### src/rtl/axi4_arbiter_w.sv
// rtl/axi4_arbiter_w.sv - two-master AXI4 write-channel (AW/W/B) arbiter
//
// Purpose:
//   Shares one slave write port between masters s0 and s1. A master owns the
//   port for a complete write: AW handshake, every W beat up to WLAST, then the
//   B handshake. Only a one-hot grant is produced; the fabric's AW/W/B muxes
//   steer on m_WGRNT. Round-robin between the masters, s0 first after reset.
//
// Ports:
//   clk, rst_n            clock, asynchronous active-low reset
//   s0_AWVALID/WVALID/WLAST/BREADY   master0 write-channel handshake inputs
//   s1_AWVALID/WVALID/WLAST/BREADY   master1 write-channel handshake inputs
//   m_AWREADY/WREADY/BVALID          slave write-channel handshake inputs
//   m_WGRNT   [1:0]       grant {s1,s0}, one-hot or 2'b00
//   m_WBUSY               1 while a write is owned (state != IDLE)
//
// Configuration:
//   AXI4_ARB_W_PARK_EN    when defined, the grant parks on the last owner in
//                         IDLE and that master may restart with zero latency.

module axi4_arbiter_w (
    input  logic       clk,
    input  logic       rst_n,
    input  logic       s0_AWVALID,
    input  logic       s0_WVALID,
    input  logic       s0_WLAST,
    input  logic       s0_BREADY,
    input  logic       s1_AWVALID,
    input  logic       s1_WVALID,
    input  logic       s1_WLAST,
    input  logic       s1_BREADY,
    input  logic       m_AWREADY,
    input  logic       m_WREADY,
    input  logic       m_BVALID,
    output logic [1:0] m_WGRNT,
    output logic       m_WBUSY
);

    typedef enum logic [1:0] {
        IDLE = 2'd0,
        ADDR = 2'd1,
        DATA = 2'd2,
        RESP = 2'd3
    } state_e;

    state_e state_q, state_d;
    logic   owner_q, owner_d;      // 0 = s0, 1 = s1
    logic   rr_ptr_q, rr_ptr_d;    // master that wins a simultaneous request
    logic   w_done_q, w_done_d;    // last W beat already accepted ahead of AW

    logic   own_awvalid;
    logic   own_wvalid;
    logic   own_wlast;
    logic   own_bready;
    logic   aw_hs;
    logic   wl_hs;
    logic   b_hs;
    logic   any_req;
    logic   arb_pick;

    // Handshakes are qualified with the current owner's signals only; the
    // other master's channel is not steered to the slave and must be ignored.
    assign own_awvalid = owner_q ? s1_AWVALID : s0_AWVALID;
    assign own_wvalid  = owner_q ? s1_WVALID  : s0_WVALID;
    assign own_wlast   = owner_q ? s1_WLAST   : s0_WLAST;
    assign own_bready  = owner_q ? s1_BREADY  : s0_BREADY;

    assign aw_hs = own_awvalid & m_AWREADY;
    assign wl_hs = own_wvalid & own_wlast & m_WREADY;
    assign b_hs  = m_BVALID & own_bready;

    assign any_req  = s0_AWVALID | s1_AWVALID;
    // Sole requester wins outright; a tie goes to the round-robin pointer.
    assign arb_pick = (s0_AWVALID & s1_AWVALID) ? rr_ptr_q : s1_AWVALID;

    // State register
    always_ff @(posedge clk or negedge rst_n) begin
        if (!rst_n) begin
            state_q  <= IDLE;
            owner_q  <= 1'b0;
            rr_ptr_q <= 1'b0;
            w_done_q <= 1'b0;
        end else begin
            state_q  <= state_d;
            owner_q  <= owner_d;
            rr_ptr_q <= rr_ptr_d;
            w_done_q <= w_done_d;
        end
    end

    // Next-state logic
    always_comb begin
        state_d  = state_q;
        owner_d  = owner_q;
        rr_ptr_d = rr_ptr_q;
        w_done_d = w_done_q;

        case (state_q)
            IDLE: begin
`ifdef AXI4_ARB_W_PARK_EN
                // The parked master already sees the slave, so an AW accepted
                // here is real and skips ADDR entirely.
                if (aw_hs) begin
                    state_d = wl_hs ? RESP : DATA;
                end else if (any_req) begin
                    state_d = ADDR;
                    owner_d = arb_pick;
                end
`else
                if (any_req) begin
                    state_d = ADDR;
                    owner_d = arb_pick;
                end
`endif
            end

            ADDR: begin
                // W may lead AW; remember a completed burst so the response
                // phase follows straight after the address handshake.
                if (wl_hs) begin
                    w_done_d = 1'b1;
                end
                if (aw_hs) begin
                    state_d = (w_done_q | wl_hs) ? RESP : DATA;
                end
            end

            DATA: begin
                if (wl_hs) begin
                    state_d = RESP;
                end
            end

            RESP: begin
                if (b_hs) begin
                    state_d  = IDLE;
                    rr_ptr_d = ~owner_q;
                    w_done_d = 1'b0;
                end
            end

            default: begin
                state_d = IDLE;
            end
        endcase
    end

    // Output logic
    always_comb begin
        m_WGRNT = 2'b00;
        m_WBUSY = 1'b0;
        if (state_q != IDLE) begin
            m_WGRNT = {owner_q, ~owner_q};
            m_WBUSY = 1'b1;
        end else begin
`ifdef AXI4_ARB_W_PARK_EN
            m_WGRNT = {owner_q, ~owner_q};
`else
            m_WGRNT = 2'b00;
`endif
        end
    end

    // Grant must never select both masters.
    grant_onehot_a : assert property (@(posedge clk) disable iff (!rst_n)
        m_WGRNT != 2'b11);

endmodule

### config.mk
export PLATFORM = ihp-sg13g2
export DESIGN_NAME = axi4_arbiter_w
export DESIGN_NICKNAME = d
export VERILOG_FILES = /design/src/rtl/axi4_arbiter_w.sv
export SDC_FILE = /design/constraint.sdc
export NUM_CORES = 1
export LEC_CHECK = 0
export BUFFER_PORTS_ARGS = -buffer_cell sg13g2_buf_4
export CORE_AREA = 22 22 85 88
export DETAILED_ROUTE_END_ITERATION = 10
export DIE_AREA = 0 0 107 110
export GPL_TIMING_DRIVEN = 0
export SYNTH_ARGS = -nofsm -noshare
export SYNTH_HDL_FRONTEND = slang
export SYNTH_SLANG_ARGS = --single-unit
### constraint.sdc
create_clock -name clk -period 1.3 [get_ports clk]
set_input_delay 0.26 -clock clk [delete_from_list [all_inputs] [get_ports clk]]
set_output_delay 0.26 -clock clk [all_outputs]
set_load 0.02 [all_outputs]
After elaboration in Yosys (flattened, before gate mapping)
Index checks and enable logic that the tools add are counted.
- logic and storage cells: 43
- output and inout port bits: 3
- flip-flop bits (word level): 5
- input port bits: 13
- bitwise logic cells: 8
- eq/ne operators: 8
- muxes and demuxes: 16
- reduce and logical (&&, ||, !) cells: 7
- operators by type and width (operator ; number):
    $mux W2 ; 5
    $ne A2 B2 Y1 const B ; 5
    $mux W1 ; 9
    $pmux W2 S4 ; 1
    $and A1 B1 Y1 ; 5
    $eq A2 B2 Y1 const B ; 2
    $reduce_and A2 Y1 ; 2
    $reduce_and A4 Y1 ; 1
    $reduce_bool A2 Y1 ; 2
    $reduce_and A3 Y1 ; 1
    $eq A2 B1 Y1 const B ; 1
    $logic_not A2 Y1 ; 1
    $or A1 B1 Y1 ; 2
    $pmux W1 S2 ; 1
    $not A1 Y1 ; 1

Longest topological paths before layout
Gate-level depths: netlist (run 1).
- depth after elaboration: 7
- mapped depth: 4
- depth with buffers taken out: 4

Worst setup path after synthesis (run 1)
Ideal clock, no wire load.
- path kind: reg2reg
- start point: register owner_q
- end point: register rr_ptr_q
- setup time: 0.122 ns
- stages on the path, launching flop included: 5
- data required time: 1.178 ns
- data arrival time: 0.670 ns
- slack: 0.508 ns
- buffers on the path: 0
- clock period less this slack: 0.792 ns
- cells stage by stage: dfrbpq_1 mux2_1 nand2_2 nor3_2 mux2_1
- longest elaborated chain between the ends: 3
- RTL lines (element ; line ; text):
    start: declaration ; 47 ; logic owner_q, owner_d;
    start signal: assignment ; 85 ; owner_q <= owner_d;
    $mux W1 ; 66 ; assign own_bready = owner_q ? s1_BREADY : s0_BREADY;
    $and A1 B1 Y1 ; 70 ; assign b_hs = m_BVALID & own_bready;
    $reduce_and A2 Y1 (no source line) ; -- ;
    end signal: assignment ; 86 ; rr_ptr_q <= rr_ptr_d;
    end: declaration ; 48 ; logic rr_ptr_q, rr_ptr_d;
Several ways; a longest one is shown, not always the timed one.
A chain may end at the register's enable or synchronous reset.

Worst setup path in the final report (run 1)
- start point: register state_q[0]
- end point: output port m_WBUSY
- longest elaborated chain between the ends: 2
- RTL lines (element ; line ; text):
    start: declaration ; 46 ; state_e state_q, state_d;
    start signal: assignment ; 84 ; state_q <= state_d;
    $reduce_bool A2 Y1 ; 152 ; if (state_q != IDLE) begin
    $mux W1 ; 152 ;
    end: declaration ; 36 ; output logic m_WBUSY
Every way passes these cells.

==> results.yml, run 1 <==
status:
  status: "complete, no violations"
detailed_routing:
  dr.first_iter.drc_count: 8
  routed_wl_microns: 1326
  post_drt_wl_per_cell_microns: 23.26
  dr_total_vias: 296
  vias_per_cell: 5.193
  drt_pass1_iterations: 2
  ant_nets: 0
  drc_errors: 0
floorplan:
  pin_count: 16
  dieArea_sq_um: 11770
  nWellTaps: 0
  die_x_microns: 107
  coreArea_sq_um: 4041
  die_h_microns: 110
  rows: 17
  initial_core_util_pct: 13.88
yosys:
  synth_area_leaders: "dfrbpq_1 (44%), a21oi_1 (9.7%), mux2_1 (6.5%)"
  yosys.area.top_type_share_pct: 43.69
  synthCells: 37
  synth_nets: 50
  avgSynthCellArea_sq_um: 15.15
  synthDistinctLibCells: 16
  ys_seq_area_share_pct: 43.69
  synth.cell_area_sq_um: 560.7
  synth_warnings: 1
  synth_top_cell_by_area: "dfrbpq_1"
  synth_seq_cells: 5
pwr:
  internal_power_uw: 488.3
  swShare_pct: 30.65
  powerDensity_nw_per_um2: 860.9
  leakagePower_uw: 0.2040
  p_clk_share_pct: 12.0
  ir_drop_mv: 3.407
  switching_power_uw: 215.9
  pwr-share-comb_pct: 40.3
  finalPower_uw: 704.4
  p_seq_share_pct: 47.7
sta:
  post-route-period-util_pct: 83.76
  final-max-slew-violation-count: 0
  fmaxAchievable_mhz: 918.4
  finClkSkew_ns: 0.002024
  setup_tns_ns: 0
  max_slew.worst_pin.slew_ns: 0.1883
  setup_viol: 0
  rsz0062_at_grt: "false"
  slew_headroom_pct: 92.49
  finalCriticalPeriod_ns: 1.089
  drv_fanout: 0
  hold_viol_final: 0
global_routing:
  antenna_found_initial: 0
  grt_pass1_wl_microns: 2116
  grt_max_degree: 9
  gr-total-overflow: 0
  grtUsageTotal_pct: 1.752
  grt_pass1_vias: 303
clocking:
  cts_resized: 0
  clk_path_buf_depth: 2
  insertion_delay_ns: 0.14
  hold_buffers: 0
  htree_levels: 1
  cts_root_buffer: "buf_2"
  clkSlewWorstSetupHoldPaths_ns: 0.04
  cts_num_sinks: 5
  cts_tree: "built"
  cts_buffers: 3
  postCtsSetupBuffers: 0
placement:
  portBuffers: 15
  dpl.hpwl_microns: 1155
  place_congestion: 0.4970
setup_path:
  crit_type: "reg -> out"
  cp_max_fo: 8
  critPathLaunchType: "flip-flop"
  critPathCaptureType: "primary output"
  worstPathArrival_ns: 0.83
  cp.required_ns: 1.04
finish:
  syn2layout_area_growth_pct: 45.95
  nets: 71
  drive_above_1_share_pct: 36.84
  num_antenna_cells: 0
run:
  maxCapViolations: 0
worst_hold_path:
  hp-class: "in -> reg"
[area by class of cell]
type / instances / area, sq um
Timing Repair Buffer: 16 / 225.0
Sequential cell: 5 / 244.9
Clock inverter: 1 / 5.443
Inverter: 5 / 27.22
Multi-Input combinational cell: 27 / 288.5
Fill cell: 303 / 3222
Clock buffer: 3 / 27.22
[state kept, by name, summed over array words and instances (netlist names)]
register,cells
state_q,2
w_done_q,1
owner_q,1
rr_ptr_q,1
[power groups by stage]
| stage | combinational, uW | sequential, uW | clock [uW] |
|---|---|---|---|
| 2_1_floorplan | 164 | 336 | 0 |
| 3_3_place_gp | 260 | 353 | 0 |
| 3_5_place_dp | 284 | 341 | 0 |
| 4_1_cts | 288 | 338 | 87.1 |
| 5_1_grt | 321 | 343 | 98.9 |
| 6_report | 284 | 336 | 84.6 |
[through the flow]
stage	hold slack (ns)	setup slack [ns]	cell area, sq um	instances	utilization, %
global route	0.2828	0.1054	818.3	57	20.25
finish	0.2833	0.2112	818.3	57	20.25
global placement	0.2979	0.3996	778.4	52	19.26
floorplan	0.2720	0.5082	560.7	37	-
detailed placement	0.3005	0.3843	785.6	53	19.44
CTS	0.2798	0.2282	818.3	57	20.25
[synth_stat cells (all sizes together)]
library cell,count
dfrbpq,5
nor4,1
nor2,4
a21o,2
mux2,3
a21oi,6
inv,5
nand2,2
nor3,1
o21ai,2
nand2b,1
nand3,3
nand3b,1
a22oi,1
[critical path: stages (launching register included)]
cell and delay, ns:
dfrbpq_1 0.18, buf_1 0.13, nor2_1 0.19, inv_1 0.09, buf_4 0.10
[kinds of logic after synthesis]
group	after synthesis	synth area share, %
muxes	3	10.03
DFF	5	43.69
and+or+nand+nor	13	22.01
buffers and inverters	5	4.855
AOI/OAI and AO/OA	11	19.41
[worst paths after layout]
path	depth (start not counted)	endpoint	slack [ns]	from
max in group asynchronous	1	state_q[1]$_DFFE_PN0P_	0.97	rst_n
min in group asynchronous	1	owner_q$_DFFE_PN0P_	0.31	rst_n
worst min-delay path	2	owner_q$_DFFE_PN0P_	0.28	s0_AWVALID
worst min register to register	2	w_done_q$_DFFE_PN0P_	0.31	w_done_q$_DFFE_PN0P_
worst max-delay path	4	m_WBUSY	0.21	state_q[0]$_DFFE_PN0P_
worst max register to register	4	rr_ptr_q$_DFFE_PN0P_	0.42	owner_q$_DFFE_PN0P_
[metal layers]
layer | vias to the layer above | wire, microns | track usage, % | share of wire (%)
Metal3 | 0 | 713 | 3.280 | 54
Metal2 | 123 | 613 | 3.758 | 46
Metal1 | 173 | - | - | -
Metal4 | 0 | 0 | 0 | 0
Metal5 | - | 0 | 0 | 0
[layout by cell type (no fill, tap or decap), types with 2 or more instances in the layout]
master	synthesis	layout
o21ai_1	2	2
buf_2	0	3
dfrbpq_1	5	5
mux2_1	2	2
nor2_1	4	4
nand3_1	3	3
inv_1	5	6
buf_4	0	15
a21oi_1	6	6
a21o_1	2	2
(Power assumes the default switching activity.)
==> inputs of run 2 (changes only) <==
--- a/config.mk
+++ b/config.mk
@@ -5,6 +5,7 @@
 export SDC_FILE = /design/constraint.sdc
 export NUM_CORES = 1
 export LEC_CHECK = 0
+export ABC_AREA = 1
 export BUFFER_PORTS_ARGS = -buffer_cell sg13g2_buf_4
 export CORE_AREA = 22 22 85 88
 export DETAILED_ROUTE_END_ITERATION = 10
==> constraint.sdc (replaced) <==
create_clock -name clk -period 1.1 [get_ports clk]
set_input_delay 0.22 -clock clk [delete_from_list [all_inputs] [get_ports clk]]
set_output_delay 0.22 -clock clk [all_outputs]
set_load 0.02 [all_outputs]
==> run 2 against run 1 <==
First-iteration DRC count rose by 38%; total power rose by 40%; clock power rose by 22%; setup slack got worse by 0.13 ns; die area did not move; non-clock buffer count rose by 1; sequential power rose by 21%; synthesized area rose by 15%; critical path type unchanged; largest power group is now combinational logic.
==> results.yml, run 2 <==
status:
  status: "complete, no violations"
sta:
  slew_headroom_pct: 95.12
  final-max-slew-violation-count: 0
  finalCriticalPeriod_ns: 1.019
  rsz0062_at_grt: "false"
  drv_fanout: 0
  setup_tns_ns: 0
  setup_viol: 0
  post-route-period-util_pct: 92.60
  finClkSkew_ns: 0.0001138
  hold_ws_ns: 0.2662
  max_slew.worst_pin.slew_ns: 0.1224
  hold_viol_final: 0
  fmaxAchievable_mhz: 981.8
detailed_routing:
  ant_nets: 0
  dr_total_vias: 345
  routed_wl_microns: 1459
  dr.first_iter.drc_count: 11
  post_drt_wl_per_cell_microns: 21.14
  drc_errors: 0
  vias_per_cell: 5.000
  drt_pass1_iterations: 2
global_routing:
  gr-total-overflow: 0
  grtUsageTotal_pct: 2.040
  grtUsagemetal3_pct: 3.662
  use_metal2_pct: 4.575
  grt_pass1_vias: 394
  grt_util_metal4_pct: 0
  top_usage_layer: "Metal2"
  antenna_found_initial: 0
  grt_pass1_wl_microns: 2440
  grt_max_degree: 9
setup_path:
  cp_max_fo: 8
  reg2regPathDepth: 8
  path_cells: "buf_16, buf_2, inv_8, nor2_1, buf_4"
  cp.required_ns: 0.88
  reg2reg_slack_ns: 0.16
  cp_top_family: "buffers and inverters"
  worst_path_max_delay_cell: "dfrbpq_1"
  worst_path_largest_cell_delay_ns: 0.21
  critPathCaptureType: "primary output"
  crit_type: "reg -> out"
  worstPathArrival_ns: 0.80
  critPathLaunchType: "flip-flop"
  reg2reg_from: "owner_q$_DFFE_PN0P_"
  cp.buffers_inverters: 4
  rr_endpoint: "state_q[0]$_DFFE_PN0P_"
pwr:
  ir_drop_mv: 2.854
  internal_power_uw: 656.4
  switching_power_uw: 329.1
  powerDensity_nw_per_um2: 1091
  p_clk_share_pct: 10.4
  swShare_pct: 33.39
  p_seq_share_pct: 41.3
  leakagePower_uw: 0.1977
  pwr-share-comb_pct: 48.3
yosys:
  ys.flop_type: "dfrbpq_1"
  yosys.area.top_type_share_pct: 38.03
  avgSynthCellArea_sq_um: 13.15
  synth_nets: 62
  synth_most_common_cell: "nand2_1"
  ys_seq_area_share_pct: 38.03
  synth_common_cells: "nand2_1 (11), nor2_1 (7), inv_1 (6), o21ai_1 (6), dfrbpq_1 (5)"
  synth_top_cell_by_area: "dfrbpq_1"
  synth_seq_cells: 5
  synth_warnings: 1
  synth.cell_area_sq_um: 644.1
  synth_area_leaders: "dfrbpq_1 (38%), nand2_1 (12%), o21ai_1 (8.5%)"
  synthDistinctLibCells: 13
  synthCells: 49
finish:
  top_register: "state_q"
  final_cell_mix: "buf_4 (15), nand2_1 (11), inv_1 (7), nor2_1 (7), o21ai_1 (6)"
  drive_above_1_share_pct: 36.23
  mostFrequentLayoutCell: "buf_4"
  multiInputGateArea_sq_um: 303.0
  num_antenna_cells: 0
  nets: 83
  regArea_sq_um: 244.9
  postLayoutCellArea_sq_um: 903.6
  syn2layout_area_growth_pct: 40.28
  largest_reg_flops: 2
  fill_cells: 309
  fin_util_pct: 22.36
clocking:
  cts_resized: 1
  cts_num_sinks: 5
  hold_buffers: 0
  insertion_delay_ns: 0.14
  cts_buffers: 3
  postCtsSetupBuffers: 0
  cts_tree: "built"
  clkSlewWorstSetupHoldPaths_ns: 0.04
  cts_root_buffer: "buf_2"
  htree_levels: 1
  clk_path_buf_depth: 2
floorplan:
  die_h_microns: 110
  nWellTaps: 0
  die_x_microns: 107
  rows: 17
  dieArea_sq_um: 11770
  initial_core_util_pct: 15.94
  pin_count: 16
  coreArea_sq_um: 4041
placement:
  dpl_cell_area_sq_um: 869.1
  portBuffers: 15
  place_congestion: 0.5370
  dpl.hpwl_microns: 1294
worst_hold_path:
  hp-class: "in -> async"
run:
  maxCapViolations: 0
[run 2: through the flow]
stage	setup WS [ns]	total power [uW]	instances
after floorplan	0.3489	724.4	49
after global placement	0.3159	865.3	64
after detailed placement	0.05367	893.0	65
after CTS	0.07328	994.8	69
after global routing	0.005919	1067	69
final	0.08142	985.7	69
[run 2: layout make-up]
class                           count  share of cell area [%]
Buffer                              1                   5.020
Clock buffer                        3                   3.012
Inverter                            7                   5.622
Sequential cell                     5                   27.11
Multi-Input combinational cell     36                   33.53
Timing Repair Buffer               16                   25.10
Clock inverter                      1                  0.6024
[run 2: kinds of logic after synthesis]
group / Yosys count / synth area share [%]
flip-flops: 5 / 38.03
buffers and inverters: 8 / 14.93
AND/OR/NAND/NOR: 27 / 34.37
AO/OA/AOI/OAI: 9 / 12.68
[run 2: worst register-to-register path: cells and delay by family, from the launching register on]
family	cells	stage delay, ns
and+or+nand+nor	6	0.38
DFF	1	0.21
buffers and inverters	2	0.23
[run 2: worst max path at each step]
| stage | from | end | slack [ns] | cells past startpoint |
|---|---|---|---|---|
| 5_1_grt | owner_q$_DFFE_PN0P_ | m_WGRNT[1] | 0.006 | 5 |
| 6_report | owner_q$_DFFE_PN0P_ | m_WGRNT[1] | 0.08 | 5 |
| 2_1_floorplan | state_q[0]$_DFFE_PN0P_ | m_WGRNT[0] | 0.35 | 4 |
| 3_3_place_gp | state_q[0]$_DFFE_PN0P_ | m_WGRNT[0] | 0.32 | 5 |
| 4_1_cts | owner_q$_DFFE_PN0P_ | m_WGRNT[1] | 0.07 | 5 |
| 3_5_place_dp | owner_q$_DFFE_PN0P_ | state_q[0]$_DFFE_PN0P_ | 0.05 | 8 |
[run 2: routing by layer]
metal,wire (microns),up-vias,share of wire [%]
Metal3,748,2,51
Metal2,703,147,48
Metal5,0,-,0
Metal4,7,0,0.48
Metal1,-,196,-
[run 2: power by group through the flow]
stage / logic, uW / clock network (uW) / registers (uW)
floorplan: 326 / 0 / 398
global placement: 456 / 0 / 409
detailed placement: 486 / 0 / 407
CTS: 480 / 105 / 410
global route: 537 / 113 / 417
finish: 476 / 103 / 407
==> inputs of run 3 (changes only) <==
--- a/config.mk
+++ b/config.mk
@@ -5,7 +5,6 @@
 export SDC_FILE = /design/constraint.sdc
 export NUM_CORES = 1
 export LEC_CHECK = 0
-export ABC_AREA = 1
 export BUFFER_PORTS_ARGS = -buffer_cell sg13g2_buf_4
 export CORE_AREA = 22 22 85 88
 export DETAILED_ROUTE_END_ITERATION = 10
==> run 3 against run 2 <==
Register-to-register slack improved by 0.06 ns; clock skew increased by 0.0019 ns; setup slack improved by 0.0080 ns; routed wire length decreased by 8.1%; die area unchanged; clock power about the same; core utilization decreased by 2.0 points; via count decreased by 16%; critical path depth decreased by 1; cell count decreased by 17%; highest routed layer is now Metal3.
==> results.yml, run 3 (synthesis gave the netlist of run 1 again) <==
status:
  status: "complete, no violations"
finish:
  top_register: "state_q"
  mostFrequentLayoutCell: "buf_4"
  multiInputGateArea_sq_um: 292.1
  largest_reg_flops: 2
  fill_cells: 303
  drive_above_1_share_pct: 38.60
  regArea_sq_um: 244.9
  final_cell_mix: "buf_4 (15), inv_1 (6), a21oi_1 (6)"
  num_antenna_cells: 0
  syn2layout_area_growth_pct: 46.60
  nets: 71
floorplan:
  die_x_microns: 107
  coreArea_sq_um: 4041
  die_h_microns: 110
  initial_core_util_pct: 13.88
  pin_count: 16
  dieArea_sq_um: 11770
  nWellTaps: 0
  rows: 17
placement:
  portBuffers: 15
  dpl.hpwl_microns: 1155
  place_congestion: 0.4970
detailed_routing:
  vias_per_cell: 5.105
  drt_pass1_iterations: 2
  drc_errors: 0
  ant_nets: 0
  dr.first_iter.drc_count: 11
  dr_total_vias: 291
  post_drt_wl_per_cell_microns: 23.53
  routed_wl_microns: 1341
pwr:
  powerDensity_nw_per_um2: 1019
  internal_power_uw: 578.6
  finalPower_uw: 837.5
  ir_drop_mv: 4.073
  pwr-share-comb_pct: 40.5
  switching_power_uw: 258.7
  leakagePower_uw: 0.2037
  p_seq_share_pct: 47.6
  swShare_pct: 30.89
  p_clk_share_pct: 11.9
clocking:
  clk_path_buf_depth: 2
  cts_tree: "built"
  cts_root_buffer: "buf_2"
  clkSlewWorstSetupHoldPaths_ns: 0.04
  cts_resized: 0
  htree_levels: 1
  insertion_delay_ns: 0.14
  hold_buffers: 0
  cts_buffers: 3
  cts_num_sinks: 5
  postCtsSetupBuffers: 0
sta:
  setup_viol: 0
  fmaxAchievable_mhz: 989.5
  max_slew.worst_pin.slew_ns: 0.1565
  final-max-slew-violation-count: 0
  slew_headroom_pct: 93.76
  setup_tns_ns: 0
  hold_ws_ns: 0.2442
  drv_fanout: 0
  rsz0062_at_grt: "false"
  finalCriticalPeriod_ns: 1.011
  post-route-period-util_pct: 91.87
  hold_viol_final: 0
  finClkSkew_ns: 0.002024
worst_hold_path:
  min-delay-start: "s0_AWVALID"
  hp-class: "in -> reg"
setup_path:
  reg2reg_from: "owner_q$_DFFE_PN0P_"
  crit_start: "state_q[0]$_DFFE_PN0P_"
  crit_type: "reg -> out"
  worstPathArrival_ns: 0.79
  cp_max_fo: 8
  critPathCaptureType: "primary output"
  critPathLaunchType: "flip-flop"
  cp.required_ns: 0.88
  worst_path_largest_cell_delay_ns: 0.18
  path_cells: "buf_1, nor2_2, nor2_1, buf_4"
  worst_path_max_delay_cell: "dfrbpq_1"
run:
  maxCapViolations: 0
global_routing:
  antenna_found_initial: 0
  grt_pass1_wl_microns: 2116
  grt_pass1_vias: 303
  grtUsageTotal_pct: 1.752
  gr-total-overflow: 0
  grt_max_degree: 9
[run 3: changes by cell type in the layout (fill, tap and decap cells not counted), sizes merged, moves of 2 or more]
cell   change
nand2     -11
nor2       -4
o21ai      -4
a21oi      +3
mux2       +3
a21o       +2
inv        -2
[run 3: cell type report]
type	instances	share of cell area, %
multi-input combinational	27	35.54
sequential	5	29.80
timing repair buffer	16	27.37
clock buffer	3	3.311
inverter	5	3.311
clock inverter	1	0.6623
[run 3: final timing paths]
check | endpoint | depth (start not counted) | slack, ns
setup / recovery | m_WGRNT[1] | 4 | 0.09
hold / removal | owner_q$_DFFE_PN0P_ | 2 | 0.24
setup reg to reg | rr_ptr_q$_DFFE_PN0P_ | 4 | 0.22
hold reg to reg | w_done_q$_DFFE_PN0P_ | 2 | 0.31
max in group asynchronous | state_q[1]$_DFFE_PN0P_ | 1 | 0.81
min in group asynchronous | owner_q$_DFFE_PN0P_ | 1 | 0.27
[run 3: critical path, delay by kind of cell (launching register included)]
| kind | cells | cell delay (ns) |
|---|---|---|
| buf+inv | 2 | 0.28 |
| simple gates | 2 | 0.19 |
| flops | 1 | 0.18 |
[run 3: per-stage QoR]
step	cells	setup WS, ns	cell area [sq um]	utilization (%)
2_1_floorplan	37	0.3082	560.7	-
3_3_place_gp	52	0.2231	778.4	19.26
3_5_place_dp	53	0.2011	785.6	19.44
4_1_cts	57	0.06818	818.3	20.25
5_1_grt	57	0.009480	821.9	20.34
6_report	57	0.08942	821.9	20.34
[run 3: routing by layer]
layer	up-vias	global-route usage [%]	wire [microns]
Metal5	-	0	0
Metal4	0	0	0
Metal3	0	3.280	709
Metal2	118	3.758	631
Metal1	173	-	-
[run 3: power by group through the flow]
stage	combinational (uW)	clock [uW]	sequential, uW
floorplan	193	0	397
global placement	307	0	417
detailed placement	336	0	403
CTS	340	103	400
global route	382	117	407
finish	339	99.9	399
